## src/rtl/seg_pkg.sv

```systemverilog
// Segment constants and the BCD-to-seven-segment code map shared by the display driver.
// Segment vectors are active-high, bit0 = a through bit6 = g.
package seg_pkg;

  localparam logic [6:0] SEG_BLANK = 7'h00;
  localparam logic [6:0] SEG_DASH  = 7'h40;
  localparam logic [6:0] SEG_ERR   = 7'h79;

  function automatic logic [6:0] seg_decode(input logic [3:0] bcd);
    logic [6:0] s;
    s = SEG_ERR;
    case (bcd)
      4'h0:    s = 7'h3F;
      4'h1:    s = 7'h06;
      4'h2:    s = 7'h5B;
      4'h3:    s = 7'h4F;
      4'h4:    s = 7'h66;
      4'h5:    s = 7'h6D;
      4'h6:    s = 7'h7D;
      4'h7:    s = 7'h07;
      4'h8:    s = 7'h7F;
      4'h9:    s = 7'h6F;
      4'hA:    s = SEG_BLANK;
      4'hB:    s = SEG_DASH;
      default: s = SEG_ERR;
    endcase
    return s;
  endfunction

endpackage

```

## src/rtl/seg_decoder.sv

```systemverilog
// Combinational BCD-to-segment decoder, active-high segment output.
module seg_decoder
  import seg_pkg::*;
(
  input  logic [3:0] bcd_i,
  output logic [6:0] seg_o
);

  assign seg_o = seg_decode(bcd_i);

endmodule

```

## src/rtl/seg_scan_driver.sv

```systemverilog
// Multiplexed seven-segment scan driver: per-digit dead cycle, blink, and content updates
// only at frame boundaries so the display never shows a half-updated frame.
module seg_scan_driver
  import seg_pkg::*;
#(
  parameter int unsigned NUM_DIGITS     = 4,
  parameter int unsigned SCAN_DIV       = 1000,
  parameter int unsigned BLINK_FRAMES   = 64,
  parameter bit          SEG_ACTIVE_LOW = 1'b0,
  parameter bit          DIG_ACTIVE_LOW = 1'b0
) (
  input  logic                    clk,
  input  logic                    reset,
  input  logic                    load,
  input  logic [4*NUM_DIGITS-1:0] digits,
  input  logic [NUM_DIGITS-1:0]   dp_in,
  input  logic [NUM_DIGITS-1:0]   blink_mask,
  output logic [6:0]              seg,
  output logic                    seg_dp,
  output logic [NUM_DIGITS-1:0]   digit_sel,
  output logic                    frame_start
);

  localparam int unsigned PW = (SCAN_DIV > 1) ? $clog2(SCAN_DIV) : 1;
  localparam int unsigned DW = (NUM_DIGITS > 1) ? $clog2(NUM_DIGITS) : 1;
  localparam int unsigned FW = (BLINK_FRAMES > 1) ? $clog2(BLINK_FRAMES) : 1;

  localparam logic [PW-1:0] PMax = PW'(SCAN_DIV - 1);
  localparam logic [DW-1:0] DMax = DW'(NUM_DIGITS - 1);
  localparam logic [FW-1:0] FMax = FW'(BLINK_FRAMES - 1);
  localparam logic [4*NUM_DIGITS-1:0] DigReset = {NUM_DIGITS{4'hA}};

  logic [PW-1:0] p_q, p_d;
  logic [DW-1:0] d_q, d_d;
  logic [FW-1:0] f_q, f_d;
  logic          b_q, b_d;

  logic [4*NUM_DIGITS-1:0] pend_dig_q, act_dig_q;
  logic [NUM_DIGITS-1:0]   pend_dp_q, pend_blink_q, act_dp_q, act_blink_q;

  logic [6:0]            seg_q, seg_d;
  logic                  seg_dp_q, seg_dp_d;
  logic [NUM_DIGITS-1:0] digit_sel_q, digit_sel_d;
  logic                  frame_start_q;

  logic                  slot_end, boundary, blank;
  logic [3:0]            cur_dig;
  logic                  cur_dp, cur_blink;
  logic [NUM_DIGITS-1:0] sel_hot;
  logic [6:0]            cur_seg, seg_hi;

  assign slot_end = (p_q == PMax);
  assign boundary = slot_end && (d_q == DMax);

  // Mux the active-frame content for the digit currently being scanned.
  always_comb begin
    cur_dig   = 4'hA;
    cur_dp    = 1'b0;
    cur_blink = 1'b0;
    sel_hot   = '0;
    for (int unsigned i = 0; i < NUM_DIGITS; i++) begin
      if (d_q == DW'(i)) begin
        cur_dig    = act_dig_q[4*i +: 4];
        cur_dp     = act_dp_q[i];
        cur_blink  = act_blink_q[i];
        sel_hot[i] = 1'b1;
      end
    end
  end

  seg_decoder u_seg_decoder (
    .bcd_i (cur_dig),
    .seg_o (cur_seg)
  );

  always_comb begin
    p_d = slot_end ? '0 : p_q + PW'(1);
    d_d = d_q;
    if (slot_end) d_d = (d_q == DMax) ? '0 : d_q + DW'(1);
    f_d = f_q;
    b_d = b_q;
    if (boundary) begin
      if (f_q == FMax) begin
        f_d = '0;
        b_d = ~b_q;
      end else begin
        f_d = f_q + FW'(1);
      end
    end

    blank       = b_q & cur_blink;
    seg_hi      = blank ? SEG_BLANK : cur_seg;
    seg_d       = SEG_ACTIVE_LOW ? ~seg_hi : seg_hi;
    seg_dp_d    = SEG_ACTIVE_LOW ^ (cur_dp & ~blank);
    // Last cycle of each slot is a dead cycle to stop ghosting into the next digit.
    digit_sel_d = (slot_end ? '0 : sel_hot) ^ {NUM_DIGITS{DIG_ACTIVE_LOW}};
  end

  always_ff @(posedge clk) begin
    if (reset) begin
      p_q           <= '0;
      d_q           <= '0;
      f_q           <= '0;
      b_q           <= 1'b0;
      pend_dig_q    <= DigReset;
      pend_dp_q     <= '0;
      pend_blink_q  <= '0;
      act_dig_q     <= DigReset;
      act_dp_q      <= '0;
      act_blink_q   <= '0;
      seg_q         <= {7{SEG_ACTIVE_LOW}};
      seg_dp_q      <= SEG_ACTIVE_LOW;
      digit_sel_q   <= {NUM_DIGITS{DIG_ACTIVE_LOW}};
      frame_start_q <= 1'b0;
    end else begin
      p_q <= p_d;
      d_q <= d_d;
      f_q <= f_d;
      b_q <= b_d;
      if (load) begin
        pend_dig_q   <= digits;
        pend_dp_q    <= dp_in;
        pend_blink_q <= blink_mask;
      end
      // A load coinciding with the boundary bypasses pending so it is not a frame late.
      if (boundary) begin
        act_dig_q   <= load ? digits     : pend_dig_q;
        act_dp_q    <= load ? dp_in      : pend_dp_q;
        act_blink_q <= load ? blink_mask : pend_blink_q;
      end
      seg_q         <= seg_d;
      seg_dp_q      <= seg_dp_d;
      digit_sel_q   <= digit_sel_d;
      frame_start_q <= boundary;
    end
  end

  assign seg         = seg_q;
  assign seg_dp      = seg_dp_q;
  assign digit_sel   = digit_sel_q;
  assign frame_start = frame_start_q;

endmodule

```

## config.mk

```make
export PLATFORM = ihp-sg13g2
export DESIGN_NAME = seg_scan_driver
export DESIGN_NICKNAME = d
export VERILOG_FILES = /design/src/rtl/seg_pkg.sv /design/src/rtl/seg_decoder.sv /design/src/rtl/seg_scan_driver.sv
export SDC_FILE = /design/constraint.sdc
export NUM_CORES = 1
export LEC_CHECK = 0
export BUFFER_PORTS_ARGS = -buffer_cell sg13g2_buf_2
export CORE_ASPECT_RATIO = 2
export CORE_MARGIN = 35
export CORE_UTILIZATION = 40
export CTS_CLUSTER_SIZE = 5
export DETAILED_ROUTE_END_ITERATION = 8
export PLACE_DENSITY = 0.69
export SYNTH_ARGS = -nofsm -noshare
export SYNTH_HDL_FRONTEND = slang
export SYNTH_SLANG_ARGS = --single-unit
```

## constraint.sdc

```tcl
create_clock -name clk -period 1.3 [get_ports clk]
set_input_delay 0 -clock clk [delete_from_list [all_inputs] [get_ports clk]]
set_output_delay 0 -clock clk [all_outputs]
set_load 0.05 [all_outputs]
```

* Yosys cells after proc, flatten, opt, wreduce, memory -nomap -nowiden
Memories as Yosys holds them, arrays and structs flattened. A register that Yosys moved wholly into a read port is not among the register bits.
Index checks and enable logic that the tools add are counted.
** Operators by class
- Add/subtract/negate cells :: 3
- Equal/unequal tests :: 5
- Muxes and demuxes :: 21
- Bitwise logic cells :: 4
- Reductions and logical operators :: 5
** Operators with widths (number)
- $mux W4 :: 6
- $mux W16 :: 1
- $mux W1 :: 12
- $add A10 B1 Y10 const B :: 1
- $eq A10 B10 Y1 const B :: 1
- $add A6 B1 Y6 const B :: 1
- $eq A6 B6 Y1 const B :: 1
- $mux W6 :: 1
- $eq A2 B2 Y1 const B :: 2
- $reduce_or A2 Y1 :: 2
- $add A2 B1 Y2 const B :: 1
- $and A1 B1 Y1 :: 2
- $eq A2 B1 Y1 const B :: 1
- $logic_not A2 Y1 :: 1
- $mux W2 :: 1
- $not A1 Y1 :: 2
- $reduce_and A2 Y1 :: 1
- $logic_and A1 B1 Y1 :: 1
** Word-level totals
- Bits in registers :: 73
- ROM bits :: 112
- Input port bits :: 27
- Logic and storage cells :: 52
- Memories kept :: 1
** Memory list
- (no name shown) :: words 16, bits a word 7, read ports 1, clocked after Yosys merged registers in 1, write ports 0, RTL line seg_pkg.sv:12 : case (bcd)

* Logic depth before layout (Yosys ltp)
Gate-level depths: netlist of run 1.
- Depth in word-level cells :: 8
- Mapped depth :: 7

* Cells and area by module
A second synthesis of run 1 with hierarchy kept.
** Second synthesis, totals
- Cell total of the unflattened synthesis :: 339
- Area, all modules :: 6787.6 µm²
** By module, submodules not included
- seg_scan_driver :: instances 1, cells each 315, area each 6542.7 µm²
- seg_decoder :: instances 1, cells each 24, area each 244.9 µm²

* Worst setup path after synthesis of run 1
Ideal clock, no wire load.
- Path type :: reg-to-reg
- Start :: register p_q[6]
- End :: register act_dp_q[3]
- Setup time :: 128 ps
- Arrival time :: 1018 ps
- Data required time :: 1172 ps
- Setup slack :: 154 ps
- Stages on the path, launching flop included :: 8
- Period minus slack after synthesis :: 1146 ps
- Cells stage by stage :: dfrbpq_1 -> nand4_1 -> or4_1 -> buf_4 -> nor2_2 -> buf_8 -> nor2_1 -> nor3_2
** On the way
- Word-level cells in the longest chain between the ends :: 2
** RTL lines
- start: declaration :: RTL line seg_scan_driver.sv:33 : logic [PW-1:0] p_q, p_d;
- start signal: assignment :: RTL line seg_scan_driver.sv:116 : p_q <= p_d;
- $eq A10 B10 Y1 :: RTL line seg_scan_driver.sv:52 : assign slot_end = (p_q == PMax);
- $logic_and A1 B1 Y1 :: RTL line seg_scan_driver.sv:53 : assign boundary = slot_end && (d_q == DMax);
- end signal: assignment :: RTL line seg_scan_driver.sv:128 : act_dp_q <= load ? dp_in : pend_dp_q;
- end: declaration :: RTL line seg_scan_driver.sv:39 : logic [NUM_DIGITS-1:0] pend_dp_q, pend_blink_q, act_dp_q, act_blink_q;
No other way between the ends.
A chain may end at the register's enable or synchronous reset.

* Final worst setup path of run 1
- Start :: register p_q[8]
- End :: register act_dig_q[5]
** On the way
- Word-level cells in the longest chain between the ends :: 2
** RTL lines
- $eq A10 B10 Y1 :: RTL line seg_scan_driver.sv:52
- $logic_and A1 B1 Y1 :: RTL line seg_scan_driver.sv:53
- end signal: assignment :: RTL line seg_scan_driver.sv:108 : act_dig_q <= DigReset;
- end signal: assignment :: RTL line seg_scan_driver.sv:127 : act_dig_q <= load ? digits : pend_dig_q;
- end: declaration :: RTL line seg_scan_driver.sv:38 : logic [4*NUM_DIGITS-1:0] pend_dig_q, act_dig_q;
No other way between the ends.

==> flow_metrics.tcl, run 1 <==
set metrics [dict create \
    status "complete, but fails checks" \
    violations "fanout limit" \
    yosys.area.top_type_share_pct 58.6 \
    power.total_mw 6.18 \
    ios 40 \
    dp.cells 461 \
    p_switching_uw 870 \
    die_h_um 253 \
    maxCapViolCount 0 \
    cp-start-kind "register" \
    rsz0062_at_grt "false" \
    synthSimpleGateAreaFrac_pct 19.0 \
    gr-usage-metal4_pct 0.0856 \
    final-setup-viol-count 0 \
    gr-usage-metal2_pct 10.2 \
    grt_overflow_total 0 \
    final_hold_viol_count 0 \
    endpoint_kind "register" \
    root_buffer "buf_8" \
    synth-main-ff-cell "dfrbpq_1" \
    fin_ws_ps 76.5 \
    hold_class "input port to register" \
    top_usage_layer "Metal2" \
    drtPass1Iterations 4 \
    synth_comb_area_leader "simple AND/OR/NAND/NOR gates" \
    dpl.hpwl_mm 8.56 \
    drv_fanout 1 \
    fin_nets 535 \
    tritoncts "done" \
    combPwrFrac_pct 3.9 \
    cts.sinks 80 \
    nFillCells 873 \
    tap_cells 0 \
    cellPowerDensity_mw_per_mm2 690 \
    vias 2553 \
    use_metal3_pct 5.57 \
    gp_congestion 0.495 \
    vias_per_cell 5.05 \
    grt_pass1_vias 2740 \
    start_util_pct 41.3 \
    final.period_utilization_pct 94.1 \
    drive_gt1_share_pct 17.2 \
    dieArea_mm2 0.0408 \
    switching_share_pct 14.1 \
    grt_usage_pct 3.84 \
    diodes 0 \
    antenna_found_initial 0 \
    max_slew_margin_pct 92.0 \
    synth_seq_cells 80 \
    arrival_ps 1390 \
    insertion_delay_ps 290 \
    drt.antenna.violating_nets 0 \
    drcViolationCount 0 \
    seqPwrFrac_pct 54.1 \
    port-buffer-count 39 \
    numCtsBuffers 17 \
    grt_max_degree 17 \
    pre_cts_ws_ps -94.2 \
    report.final.slew_viol_count 0 \
    post-synth-top-count-cell "dfrbpq_1" \
    synth_warnings 1 \
    fin_util_pct 55.3 \
    skew_ps 5.52 \
    clockBufferDepth 2 \
    synth_area_leader_cell "dfrbpq_1" \
    vdd_ir_drop_max_mv 6.63 \
    cts_max_level 4 \
    rows 47 \
    fin_tns_setup_ps 0 \
    crit_type "register to register" \
    synth_mux_area_share_pct 9.93 \
    core-area_mm2 0.0162 \
    p_clk_share_pct 42.0 \
    ys_seq_area_share_pct 58.6 \
    grt_pass1_wl_mm 17.5 \
    synth-xor-area-share_pct 4.34 \
    syn-mean-instance-area_um2 20.4 \
    die_w_um 161 \
    required_ps 1470 \
    synth_common_cells "dfrbpq_1 (80), nor2_1 (55), mux2_1 (24)" \
    internal_power_mw 5.31 \
    clk_pin_slew_ps 30 \
    drtIter0Drc 91 \
    worst_pin_slew_ps 202 \
    synth.distinct_cells 29 \
    max_freq_ghz 0.817 \
    routed_wl_mm 10.8 \
    synth_area_mm2 0.00669 \
    synth.area.top_cells "dfrbpq_1 (59%), mux2_1 (6.5%), nor2_1 (6.0%)" \
    synth-compound-area-share_pct 3.50 \
    areaGrowthSynthToFinish_pct 34.0 \
    p_leak_nw 512 \
    stdcell_count 506 \
    period_needed_ps 1220 \
    crit_fanout 8 \
    synthCells 328 \
    avgRoutedWirePerCell_um 21.4 \
]
==> per-layer routing <==
| metal | vias to the layer above | routed length, µm |
|---|---|---|
| Metal5 | - | 0 |
| Metal4 | 0 | 224 |
| Metal3 | 44 | 4370 |
| Metal2 | 1068 | 6250 |
| Metal1 | 1441 | - |
==> layout by cell type, fill, tap and decap left out, types with 4 or more instances in the layout <==
cell           synthesis  routed
nor3_1                 7       7
buf_8                  4       7
buf_1                 12      26
dlygate4sd3_1          0      25
xor2_1                 6       6
tiehi                  1      80
nor4_1                 4       4
mux4_1                 6       6
nor2b_1               22      22
nand2_1                8       7
buf_2                  3      42
mux2_1                24      24
xnor2_1               14      14
inv_1                 14      14
nor2_1                55      54
o21ai_1               21      21
buf_16                 0      16
nor3_2                14      14
or2_1                  9       9
and2_1                 4       4
dfrbpq_1              80      79
==> logic make-up after synthesis <==
group	count (synthesis)
flip-flops	80
AO/OA/AOI/OAI	25
other	1
multiplexers	30
buffers and inverters	34
XOR/XNOR	20
AND/OR/NAND/NOR	138
==> state kept, by name, summed over array words and instances, names as in the netlist <==
register,flops
seg,7
act_dp_q,4
digit_sel,4
act_dig_q,16
seg_dp,1
pend_dp_q,4
act_blink_q,4
pend_dig_q,16
frame_start,1
pend_blink_q,4
p_q,10
f_q,6
b_q,1
d_q,2
==> power by group through the flow <==
stage	clock [mW]	sequential, mW	combinational [mW]
floorplan	0	3.37	0.132
global placement	0	3.37	0.191
detailed placement	0	3.37	0.193
CTS	2.64	3.34	0.239
global route	2.73	3.34	0.268
finish	2.59	3.34	0.242
==> final timing paths <==
| check | startpoint | endpoint | slack [ps] | cells after the start |
|---|---|---|---|---|
| max | p_q[8] | act_dig_q[5] | 80 | 9 |
| min | load | pend_dig_q[15] | 80 | 3 |
| max reg2reg | p_q[8] | act_dig_q[5] | 80 | 9 |
| min reg2reg | act_dig_q[13] | act_dig_q[13] | 310 | 2 |
==> timing repair <==
action                                  4_1_cts  5_1_grt
endpoints found under the hold margin        33        1
hold buffers                                 24        1
endpoints found under the setup margin        7       24
pin swaps                                     1        3
setup buffers                                 1        2
gates resized for setup                       2        6
==> critical path, stage by stage, from the launching register on <==
cell and delay [ps]:
dfrbpq_1 190, nand4_1 150, or4_1 240, buf_2 90
nor2_2 60, buf_8 90, buf_8 70, buf_8 70
o21ai_1 70, o21ai_1 50
==> through the flow <==
step / cell area [µm²] / hold WS [ps]
floorplan: 7260 / 201
global placement: 7740 / 275
detailed placement: 7740 / 267
CTS: 8900 / 1.84
global route: 8960 / 66.1
finish: 8960 / 81.7
==> final cells by class <==
cell class              count  area (µm²)  share of cell area (%)
clock buffers              17         749                    8.37
flip-flops and latches     80        3920                    43.8
repair buffers            102        1160                    13.0
inverters                  14        76.2                   0.851
multi-input cells         213        2470                    27.5
tie cells                  80         581                    6.48
Power figures use the tool's default switching activity.
==> run 2: changes to the inputs <==
Settings changed: RECOVER_POWER from default to 25.
==> run 2 against run 1 <==
The flow still finishes with violations (fanout limit). Die area unchanged. Register-to-register slack hardly changed. Sequential power hardly changed. Global-route usage is the same. Largest power group unchanged. Critical endpoint unchanged. Largest cell class unchanged.
==> flow_metrics.tcl, run 2 (synthesized netlist as in run 1, its figures left out) <==
set metrics [dict create \
    clk_pin_slew_ps 30 \
    p_leak_nw 512 \
    grt_pass1_wl_mm 17.5 \
    crit_fanout 8 \
    reg2regPathDepth 9 \
    final_hold_viol_count 0 \
    hold_class "input port to register" \
    tritoncts "done" \
    worst_pin_slew_ps 232 \
    routed_wl_mm 10.8 \
    numCtsBuffers 17 \
    port-buffer-count 39 \
    final-setup-viol-count 0 \
    report.final.slew_viol_count 0 \
    die_h_um 253 \
    cp_top_family "simple AND/OR/NAND/NOR gates" \
    die_w_um 161 \
    vias 2542 \
    dpl.hpwl_mm 8.56 \
    crit_type "register to register" \
    cpPeakStageDelay_ps 240 \
    rows 47 \
    max_slew_margin_pct 90.7 \
    power.total_mw 6.18 \
    drtIter0Drc 102 \
    cts_max_level 4 \
    violations "fanout limit" \
    endpoint "act_dig_q[5]" \
    diodes 0 \
    vias_per_cell 5.02 \
    path_buf_inv 4 \
    drtPass1Iterations 4 \
    dieArea_mm2 0.0408 \
    ios 40 \
    drv_fanout 1 \
    drcViolationCount 0 \
    drt.antenna.violating_nets 0 \
    vdd_ir_drop_max_mv 6.62 \
    core-area_mm2 0.0162 \
    startpoint "p_q[8]" \
    fin_tns_setup_ps 0 \
    required_ps 1470 \
    endpoint_kind "register" \
    insertion_delay_ps 290 \
    critPathMostFrequentCell "buf_8" \
    max_freq_ghz 0.817 \
    final.period_utilization_pct 94.1 \
    period_needed_ps 1220 \
    skew_ps 5.52 \
    antenna_found_initial 0 \
    arrival_ps 1390 \
    final_cell_mix "tiehi (80), dfrbpq_1 (79), nor2_1 (54), buf_1 (40), buf_2 (28)" \
    cts.sinks 80 \
    tap_cells 0 \
    grt_max_degree 17 \
    mostFrequentLayoutCell "tiehi" \
    grt_usage_pct 3.84 \
    grt_overflow_total 0 \
    rsz0062_at_grt "false" \
    timing.rr.end "act_dig_q[5]" \
    reg2reg_setup_slack_ps 80 \
    cp-start-kind "register" \
    avgRoutedWirePerCell_um 21.4 \
    areaGrowthSynthToFinish_pct 33.6 \
    grt_pass1_vias 2740 \
    slowest_stage "or4_1" \
    drive_gt1_share_pct 14.4 \
    status "complete, but fails checks" \
    start_util_pct 41.3 \
    whs_ps 82.4 \
    gp_congestion 0.495 \
    crit_cells 9 \
    maxCapViolCount 0 \
    clockBufferDepth 2 \
    root_buffer "buf_8" \
    fin_nets 535 \
    cellPowerDensity_mw_per_mm2 691 \
    reg_top3 "act_dig_q x16, pend_dig_q x16, p_q x10" \
    crit_chain "nand4_1, or4_1, buf_2, nor2_2, buf_8, buf_8, buf_8, o21ai_1, o21ai_1" \
    worstReg2RegStart "p_q[8]" \
]
==> run 2: cell type report <==
cell class | count | area (µm²)
Clock buffer | 17 | 749
Fill cell | 876 | 7270
Inverter | 14 | 76.2
Multi-Input combinational cell | 213 | 2470
Sequential cell | 80 | 3920
Tie cell | 80 | 581
Timing Repair Buffer | 102 | 1140
==> run 2: where the power goes <==
part / total, mW / internal, mW / switching, mW
clock: 2.59 / 1.84 / 0.754
sequential: 3.34 / 3.33 / 0.0115
combinational: 0.241 / 0.137 / 0.104
total: 6.18 / 5.31 / 0.870
==> run 2: timing repair <==
action | 4_1_cts | 5_1_grt
setup buffers | 1 | 2
hold buffers | 24 | 1
pin swaps | 1 | 3
gates resized for setup | 2 | 6
hold endpoints to repair | 33 | 1
endpoints found under the setup margin | 7 | 24
==> run 2: per-layer routing <==
metal / global-route usage, % / vias to the layer above / part of all wire, % / wire length (µm)
Metal2: 10.2 / 1065 / 58 / 6280
Metal3: 5.57 / 36 / 40 / 4350
Metal5: 0 / - / 0 / 0
Metal4: 0.0856 / 0 / 1.7 / 181
Metal1: - / 1441 / - / -
==> run 2: worst min-delay path by stage <==
stage / startpoint / end / slack, ps / depth (start not counted)
6_report: load / pend_dig_q[15] / 80 / 3
5_1_grt: load / pend_dig_q[11] / 70 / 3
4_1_cts: digits[6] / pend_dig_q[6] / 2 / 3
3_5_place_dp: digits[15] / pend_dig_q[15] / 270 / 3
3_3_place_gp: digits[15] / pend_dig_q[15] / 270 / 3
2_1_floorplan: digits[11] / pend_dig_q[11] / 200 / 2
==> run 2: stage by stage <==
stage / cells / instance area [µm²] / setup WS (ps) / utilization (%)
after floorplan: 407 / 7260 / 154 / -
after global placement: 460 / 7740 / 84.0 / 47.7
after detailed placement: 461 / 7740 / -94.2 / 47.8
after CTS: 503 / 8900 / 17.2 / 54.9
after global routing: 506 / 8930 / 5.17 / 55.1
final: 506 / 8930 / 76.4 / 55.1
==> run 2: tightest hold or removal path, stage by stage <==
cell    delay, ps
buf_2         120
mux2_1        120
or2_1          70
==> run 3: changes to the inputs <==
Settings changed: CAP_MARGIN from default to 10, CORE_UTILIZATION 40 to 58, PLACE_DENSITY 0.69 to 0.92.
==> run 3 against run 2 <==
The run ends with hold timing, fanout limit unresolved. Combinational power about the same. Power down 0.14%. Setup slack lost 50 ps. Sequential power is essentially flat. Critical endpoint is now seg[3]. Maximum frequency decreased by 3.9%. Worst hold slack worse by 86 ps. First-iteration DRC count is 89% higher.
==> flow_metrics.tcl, run 3 (synthesized netlist as in run 1, its figures left out) <==
set metrics [dict create \
    vias 2759 \
    grt_overflow_total 0 \
    worstHoldStart "digits[7]" \
    report.final.slew_viol_count 0 \
    maxCapViolCount 0 \
    skew_ps 5.74 \
    gp_congestion 0.493 \
    cp-start-kind "register" \
    violations "hold timing, fanout limit" \
    start_util_pct 59.8 \
    mostFrequentLayoutCell "tiehi" \
    crit_type "register to register" \
    areaGrowthSynthToFinish_pct 33.0 \
    pre_cts_ws_ps -26.3 \
    cts.sinks 80 \
    startpoint "d_q[0]" \
    nFillCells 373 \
    status "complete, but fails checks" \
    drcViolationCount 0 \
    port-buffer-count 39 \
    cts_max_level 4 \
    cellPowerDensity_mw_per_mm2 693 \
    final-setup-viol-count 0 \
    root_buffer "buf_8" \
    dp.cells 454 \
    placed_area_mm2 0.00765 \
    grt_pass1_wl_mm 18.6 \
    routed_wl_mm 12.5 \
    dieArea_mm2 0.0324 \
    reg2regPathDepth 6 \
    grt_max_degree 17 \
    clk_pin_slew_ps 30 \
    timing.rr.end "seg[3]" \
    diodes 0 \
    cpPeakStageDelay_ps 310 \
    period_needed_ps 1270 \
    vias_per_cell 5.54 \
    arrival_ps 1440 \
    core-area_mm2 0.0112 \
    die_h_um 222 \
    slowest_stage "mux4_1" \
    worstReg2RegStart "d_q[0]" \
    avgRoutedWirePerCell_um 25.2 \
    final_hold_viol_count 1 \
    stdcell_count 498 \
    rows 39 \
    tritoncts "done" \
    endpoint_kind "register" \
    fin_tns_setup_ps 0 \
    crit_chain "buf_8, mux4_1, nand2_1, o21ai_1, a21oi_1, nor2b_1" \
    fin_nets 527 \
    crit_fanout 7 \
    numCtsBuffers 17 \
    insertion_delay_ps 290 \
    max_freq_ghz 0.785 \
    drv_fanout 1 \
    drtPass1Iterations 4 \
    reg2reg_setup_slack_ps 30 \
    dpl.hpwl_mm 8.86 \
    worst_pin_slew_ps 234 \
    antenna_found_initial 0 \
    ios 40 \
    reg_top3 "act_dig_q x16, pend_dig_q x16, p_q x10" \
    grt_usage_pct 5.19 \
    die_w_um 146 \
    final_cell_mix "tiehi (80), dfrbpq_1 (74), nor2_1 (54), buf_2 (43), mux2_1 (24)" \
    clockBufferDepth 2 \
    final_area_mm2 0.00889 \
    drtIter0Drc 193 \
    grt_pass1_vias 2749 \
    hold_class "input port to register" \
    drt.antenna.violating_nets 0 \
    tap_cells 0 \
    drive_gt1_share_pct 19.3 \
    vdd_ir_drop_max_mv 5.98 \
    rsz0062_at_grt "true" \
    required_ps 1470 \
    max_slew_margin_pct 90.7 \
    final.period_utilization_pct 98.0 \
    min_path_cells 3 \
    whs_ps -3.62 \
    p_leak_nw 224 \
    min_to "pend_dig_q[7]" \
    fin_ws_ps 26.1 \
]
==> run 3: routing by layer <==
layer	share of wire, %	up-vias	global-route usage, %	routed length [µm]
Metal1	-	1428	-	-
Metal2	59	1233	14.8	7360
Metal3	36	98	6.78	4570
Metal4	4.9	0	0.125	614
Metal5	0	-	0	0
==> run 3: power by group <==
part,total (mW),internal (mW),switching [mW]
sequential,3.34,3.33,0.0125
clock,2.58,1.84,0.743
combinational,0.242,0.130,0.112
total,6.17,5.30,0.868
==> run 3: repair_timing <==
| item | in CTS | in global routing |
|---|---|---|
| gates cloned | 0 | 0 |
| pin swaps | 1 | 2 |
| hold endpoints to repair | 23 | 0 |
| setup buffers | 0 | 6 |
| endpoints found under the setup margin | 6 | 34 |
| gates resized for setup | 0 | 22 |
| hold buffers | 22 | 0 |
==> run 3: worst max-delay path: cells and delay by family (launching register included) <==
| kind | cells | cell delay (ps) |
|---|---|---|
| muxes | 1 | 310 |
| DFF | 1 | 250 |
| and+or+nand+nor | 2 | 240 |
| AOI/OAI and AO/OA | 2 | 230 |
| buffers and inverters | 1 | 120 |
==> run 3: cell type report <==
class / instances / area (µm²) / area share, %
tie: 80 / 581 / 6.53
inverter: 14 / 76.2 / 0.857
sequential: 80 / 3930 / 44.2
clock buffer: 17 / 749 / 8.43
timing repair buffer: 94 / 1050 / 11.9
multi-input combinational: 213 / 2500 / 28.2
==> run 3: how the worst max path moves through the flow <==
stage	end	depth (start not counted)
finish	seg[3]	6
global placement	f_q[3]	6
CTS	f_q[5]	6
detailed placement	f_q[5]	6
floorplan	act_dp_q[3]	7
global route	act_blink_q[1]	8
==> run 3: per-stage QoR <==
stage,power (mW),util [%]
6_report,6.17,79.6
5_1_grt,6.31,79.6
4_1_cts,6.19,78.4
3_5_place_dp,3.56,68.4
3_3_place_gp,3.55,68.4
2_1_floorplan,3.50,-
